**config.mk**
```make
export PLATFORM = ihp-sg13g2
export DESIGN_NAME = dti_pr_iniu_noc_tx
export DESIGN_NICKNAME = d
export VERILOG_FILES = /design/src/rtl/dti_pack.sv /design/src/rtl/dti_skid_buf2.sv /design/src/rtl/dti_pr_iniu_noc_tx.sv
export SDC_FILE = /design/constraint.sdc
export NUM_CORES = 1
export LEC_CHECK = 0
export ABC_AREA = 1
export BUFFER_PORTS_ARGS = -buffer_cell sg13g2_buf_2
export CORE_ASPECT_RATIO = 0.7
export CORE_MARGIN = 20
export CORE_UTILIZATION = 30
export CTS_BUF_LIST = sg13g2_buf_16
export CTS_CLUSTER_DIAMETER = 40
export CTS_CLUSTER_SIZE = 4
export DETAILED_ROUTE_END_ITERATION = 16
export GPL_TIMING_DRIVEN = 0
export HOLD_SLACK_MARGIN = 0.12
export PLACE_DENSITY = 0.54
export SLEW_MARGIN = 20
export SYNTH_ARGS = -nofsm -noshare
export SYNTH_HDL_FRONTEND = slang
export SYNTH_SLANG_ARGS = --single-unit
```
**constraint.sdc**
```tcl
create_clock -name clk -period 3.05 [get_ports clk]
set_clock_uncertainty 0.2 [all_clocks]
set_input_delay 0 -clock clk [delete_from_list [all_inputs] [get_ports clk]]
set_output_delay 0 -clock clk [all_outputs]
set_load 0.1 [all_outputs]
```
**src/rtl/dti_pack.sv**
```systemverilog
// Shared DTI PR NIU definitions: flit layout and transmit-stage state encoding.
package dti_pack;

  localparam int DTI_FLIT_WIDTH = 104;

  localparam int FLIT_LAST_BIT  = 0;
  localparam int FLIT_QOS_BIT   = 1;
  localparam int FLIT_TGTID_LSB = 2;
  localparam int FLIT_SRCID_LSB = 8;
  localparam int FLIT_PLD_LSB   = 14;

  typedef enum logic [1:0] {
    TX_RUN,
    TX_DRAIN,
    TX_QUIET
  } dti_tx_state_e;

endpackage

```
**src/rtl/dti_skid_buf2.sv**
```systemverilog
// Two-entry valid/ready FIFO buffer; in_rdy depends only on occupancy, so it
// never combinationally follows out_rdy.
module dti_skid_buf2 #(
  parameter int PLD_WIDTH = 104
) (
  input  logic                 clk,
  input  logic                 rst,
  input  logic                 in_vld,
  input  logic [PLD_WIDTH-1:0] in_pld,
  output logic                 in_rdy,
  output logic                 out_vld,
  output logic [PLD_WIDTH-1:0] out_pld,
  input  logic                 out_rdy
);

  logic [PLD_WIDTH-1:0] mem [2];
  logic                 wr_ptr;
  logic                 rd_ptr;
  logic [1:0]           cnt;
  logic                 push;
  logic                 pop;

  assign in_rdy  = (cnt != 2'd2);
  assign out_vld = (cnt != 2'd0);
  assign out_pld = mem[rd_ptr];
  assign push    = in_vld & in_rdy;
  assign pop     = out_vld & out_rdy;

  always_ff @(posedge clk or posedge rst) begin
    if (rst) begin
      wr_ptr <= 1'b0;
      rd_ptr <= 1'b0;
      cnt    <= 2'd0;
    end else begin
      if (push) wr_ptr <= ~wr_ptr;
      if (pop)  rd_ptr <= ~rd_ptr;
      cnt <= cnt + 2'(push) - 2'(pop);
    end
  end

  // Storage carries no reset; occupancy alone decides what is valid.
  always_ff @(posedge clk) begin
    if (push) mem[wr_ptr] <= in_pld;
  end

endmodule

```
**src/rtl/dti_pr_iniu_noc_tx.sv**
```systemverilog
// NoC-side transmit stage of the DTI PR initiator NIU: credit-gated flit
// injection with packet-atomic quiesce on partial_reset.
module dti_pr_iniu_noc_tx
  import dti_pack::*;
#(
  parameter int PLD_WIDTH    = DTI_FLIT_WIDTH,
  parameter int CREDIT_NUM   = 4,
  parameter int CREDIT_WIDTH = 4
) (
  input  logic                 clk,
  input  logic                 rst,
  input  logic                 partial_reset,
  output logic                 idle,
  input  logic                 s_vld,
  input  logic [PLD_WIDTH-1:0] s_pld,
  output logic                 s_rdy,
  output logic                 link_vld,
  output logic [PLD_WIDTH-1:0] link_flit,
  input  logic                 link_crd_rtn,
  output logic                 crd_err
);

  localparam logic [CREDIT_WIDTH-1:0] CRD_MAX = CREDIT_WIDTH'(CREDIT_NUM);

  dti_tx_state_e          state, state_nxt;
  logic [CREDIT_WIDTH-1:0] credit, credit_nxt;
  logic                   crd_full;
  logic                   crd_ovf;
  logic                   pkt_open;
  logic                   accept_ok;
  logic                   accept;
  logic                   buf_in_rdy;
  logic                   buf_vld;
  logic [PLD_WIDTH-1:0]   buf_pld;
  logic                   send;

  assign crd_full  = (credit == CRD_MAX);
  assign accept_ok = (state == TX_RUN) | ((state == TX_DRAIN) & pkt_open);
  assign s_rdy     = buf_in_rdy & accept_ok;
  assign accept    = s_vld & s_rdy;
  assign send      = buf_vld & (credit != '0);
  assign idle      = ~buf_vld & ~pkt_open & crd_full & ~link_vld;

  dti_skid_buf2 #(
    .PLD_WIDTH (PLD_WIDTH)
  ) u_skid (
    .clk     (clk),
    .rst     (rst),
    .in_vld  (s_vld & accept_ok),
    .in_pld  (s_pld),
    .in_rdy  (buf_in_rdy),
    .out_vld (buf_vld),
    .out_pld (buf_pld),
    .out_rdy (send)
  );

  // A return with no send at full credit is a router protocol error; saturate.
  always_comb begin
    credit_nxt = credit;
    crd_ovf    = 1'b0;
    case ({send, link_crd_rtn})
      2'b10: credit_nxt = credit - 1'b1;
      2'b01: begin
        if (crd_full) crd_ovf    = 1'b1;
        else          credit_nxt = credit + 1'b1;
      end
      default: credit_nxt = credit;
    endcase
  end

  always_comb begin
    state_nxt = state;
    case (state)
      TX_RUN:   if (partial_reset) state_nxt = TX_DRAIN;
      TX_DRAIN: begin
        if (!partial_reset)                       state_nxt = TX_RUN;
        else if (!pkt_open && !buf_vld && crd_full) state_nxt = TX_QUIET;
      end
      TX_QUIET: if (!partial_reset) state_nxt = TX_RUN;
      default:  state_nxt = TX_RUN;
    endcase
  end

  always_ff @(posedge clk or posedge rst) begin
    if (rst) begin
      state     <= TX_RUN;
      credit    <= CRD_MAX;
      crd_err   <= 1'b0;
      pkt_open  <= 1'b0;
      link_vld  <= 1'b0;
      link_flit <= '0;
    end else begin
      state    <= state_nxt;
      credit   <= credit_nxt;
      link_vld <= send;
      if (crd_ovf) crd_err  <= 1'b1;
      if (accept)  pkt_open <= ~s_pld[FLIT_LAST_BIT];
      if (send)    link_flit <= buf_pld;
    end
  end

endmodule

```
==> impl_metrics.env <==
export IMPL_layout_commonest_cell="dlygate4sd3_1"
export IMPL_clock_latency_ns=0.33
export IMPL_drt_initial_drc_count=419
export IMPL_setup_viol=0
export IMPL_via_per_inst=5.12
export IMPL_vias=13000
export IMPL_grt_ovfl_total=0
export IMPL_dp_hpwl_mm=49.1
export IMPL_first_pass_iters=4
export IMPL_dpl_worst_slack_ns=0.436
export IMPL_ios=217
export IMPL_muxShareOfSynthArea_pct=0
export IMPL_worstSetupStartpoint="u_skid.cnt[1]"
export IMPL_setup_ws_ns=0.358
export IMPL_netlist_instances=1420
export IMPL_clock_fmax_mhz=371
export IMPL_cts_tree="done"
export IMPL_io_buffer_count=216
export IMPL_antenna_found_initial=0
export IMPL_core_area_um2=82900
export IMPL_synth_avg_cell_area_um2=17.9
export IMPL_hp_class="reg2reg"
export IMPL_slowest_stage="dlygate4sd3_1"
export IMPL_yosysSeqAreaShare_pct=62.5
export IMPL_crit_reg2reg_launch="u_skid.cnt[1]"
export IMPL_area_growth_pct=66.9
export IMPL_power_density_nw_per_um2=607
export IMPL_total_power_uw=25800
export IMPL_route_detailed_drc=0
export IMPL_grt_pass1_wl_mm=105
export IMPL_gp_congestion=0.472
export IMPL_layout_area_seq_um2=15900
export IMPL_cp_depth=14
export IMPL_clockBufferDepth=3
export IMPL_max_slew_worst_pin_slew_ns=0.438
export IMPL_wire_per_inst_um=27.6
export IMPL_min_period_over_period_pct=88.3
export IMPL_path_delay_family="buffers and inverters"
export IMPL_final_max_slew_viol_count=0
export IMPL_drt_total_wl_mm=70.1
export IMPL_relSlewSlack_pct=82.5
export IMPL_num_antenna_cells=0
export IMPL_synth_area_um2=25500
export IMPL_max_cap_viol_count=0
export IMPL_cts_clk_slew_worst_paths_ns=0.02
export IMPL_htree_num_levels=4
export IMPL_dp_cells=1955
export IMPL_clock_sinks=325
export IMPL_end_kind="flip-flop"
export IMPL_layout_drive_gt1_share_pct=16.5
export IMPL_synth_comb_area_leader="compound AO/OA/AOI/OAI gates"
export IMPL_root_buffer="buf_16"
export IMPL_endpoint="u_skid.mem[0][46]"
export IMPL_slowest_delay_ns=0.42
export IMPL_yosys_top_cells_area="dfrbpq_1 63%, o21ai_1 15%, nand2_1 9.2%, nand2b_1 3.7%, buf_8 2.7%"
export IMPL_cts_inserted_buffers=103
export IMPL_arrival_ns=2.68
export IMPL_outcome="finished, violations left"
export IMPL_die_area_um2=110000
export IMPL_critPathKind="reg2reg"
export IMPL_ff2ff_path_depth=14
export IMPL_ant_nets=0
export IMPL_p_leak_uw=2.96
export IMPL_grt_setup_unrepaired="no"
export IMPL_cts_setup_buffers=0
export IMPL_crit_path_start_kind="flip-flop"
export IMPL_synth_xor_area_share_pct=0.456
export IMPL_cp_num_buf_inv=9
export IMPL_tns_ns=0
export IMPL_r2r_end="u_skid.mem[0][46]"
export IMPL_synth_top_area_cell="dfrbpq_1"
export IMPL_start_util_pct=30.7
export IMPL_synthDistinctLibCells=28
export IMPL_reg2reg_slack_ns=0.36
export IMPL_grt_pass1_vias=14200
export IMPL_num_fill_cells=4541
export IMPL_n_tap_cell=0
export IMPL_multi_input_area_um2=7500
export IMPL_synth_yosys_warnings=1
export IMPL_hold_viol=0
export IMPL_yosys_area_share_simple_pct=13.8
export IMPL_min_period_ns=2.69
export IMPL_synth_compound_area_share_pct=15.2
export IMPL_crit_chain="inv_2 > nor2_2 > nor3_2 > and2_1 > buf_8 > nand2_2 > buf_8 > buf_1 > buf_16 > buf_2 > buf_8 > buf_1 > o21ai_1 > dlygate4sd3_1"
export IMPL_final_cells=2544
export IMPL_nNetsFinal=2631
export IMPL_fanout_violations=1
export IMPL_crit_path_frequent_cell="buf_8"
export IMPL_cp_required_ns=3.04
export IMPL_die_height_um=284
export IMPL_mostFrequentLayoutCells="462 x dlygate4sd3_1, 417 x o21ai_1, 325 x dfrbpq_1, 323 x nand2_1, 246 x buf_2"
export IMPL_violations="fanout limit"
export IMPL_die_x_um=388
export IMPL_rows=63
export IMPL_fin_util_pct=51.3
export IMPL_track_usage_pct=8.21
export IMPL_synth_top_area_share_pct=62.5
export IMPL_ir_drop_v=0.0111
export IMPL_grt_max_degree=17
export IMPL_ys_ff_latch=325
export IMPL_cp_max_fo=8
==> sequential cells by signal (all words and copies together) (netlist names) <==
| signal | flops |
|---|---|
| u_skid.rd_ptr | 1 |
| state | 2 |
| crd_err | 1 |
| pkt_open | 1 |
| link_flit | 104 |
| u_skid.cnt | 2 |
| credit | 4 |
| u_skid.mem | 208 |
| link_vld | 1 |
| u_skid.wr_ptr | 1 |
==> worst register-to-register path, stage delays in order (launching register included) <==
cell and delay, ns:
dfrbpq_1 0.18, inv_2 0.04, nor2_2 0.04, nor3_2 0.18, and2_1 0.15, buf_8 0.09, nand2_2 0.06, buf_8 0.09
buf_1 0.28, buf_16 0.16, buf_2 0.21, buf_8 0.14, buf_1 0.17, o21ai_1 0.16, dlygate4sd3_1 0.42
==> layer usage <==
| layer | wire (um) | up-vias | global-route usage (%) |
|---|---|---|---|
| Metal5 | 0 | - | 0 |
| Metal4 | 1020 | 0 | 0.0418 |
| Metal3 | 29700 | 169 | 13.1 |
| Metal2 | 39400 | 5951 | 20.3 |
| Metal1 | - | 6897 | - |
==> area by class of cell <==
class / count / share of cell area (%)
sequential: 325 / 37.5
timing repair buffer: 790 / 24.3
multi-input combinational: 884 / 17.7
clock buffer: 113 / 12.1
tie: 208 / 3.55
buffer: 96 / 3.31
inverter: 114 / 1.47
clock inverter: 14 / 0.201
==> stage by stage <==
step / instance area, um^2 / hold slack [ns]
2_1_floorplan: 27000 / -0.128
3_3_place_gp: 28900 / -0.0307
3_5_place_dp: 29700 / -0.0287
4_1_cts: 41800 / -0.284
5_1_grt: 42500 / 0.120
6_report: 42500 / 0.0873
==> where the power goes <==
| part | switching, uW | internal, uW |
|---|---|---|
| Combinational | 5350 | 3930 |
| Sequential | 607 | 8620 |
| Clock | 1890 | 5370 |
==> worst min-delay path by stage <==
stage                        from       endpoint  cells after the start
detailed placement  partial_reset       state[0]                      2
finish              link_flit[18]  link_flit[18]                      2
CTS                  link_crd_rtn      credit[0]                      4
floorplan                s_pld[0]       pkt_open                      1
global placement    partial_reset       state[1]                      3
global route                  rst  link_flit[19]                      4
==> kinds of logic after synthesis <==
kind of cell	count (synthesis)
DFF	325
and+or+nand+nor	451
AOI/OAI and AO/OA	425
other	1
xor gates and xnor gates	8
buffers and inverters	210
==> Yosys cell counts (all sizes together) <==
library cell  instances
a21oi                 7
inv                 114
nor2                  9
nand3                 1
xor2                  2
tiehi                 1
nor3                  2
nand2b              104
a21o                  1
nor4                  1
nand2               327
dfrbpq              325
nand3b                1
nand4                 1
o21ai               417
buf                  96
and2                  2
nor2b                 3
xnor2                 6
==> timing repair <==
item                                    CTS  global route
hold buffers                            417            45
endpoints found under the setup margin    0            37
resized for setup                         0             2
endpoints found under the hold margin   304            48
No activity file was read; power rests on OpenSTA's default activity.
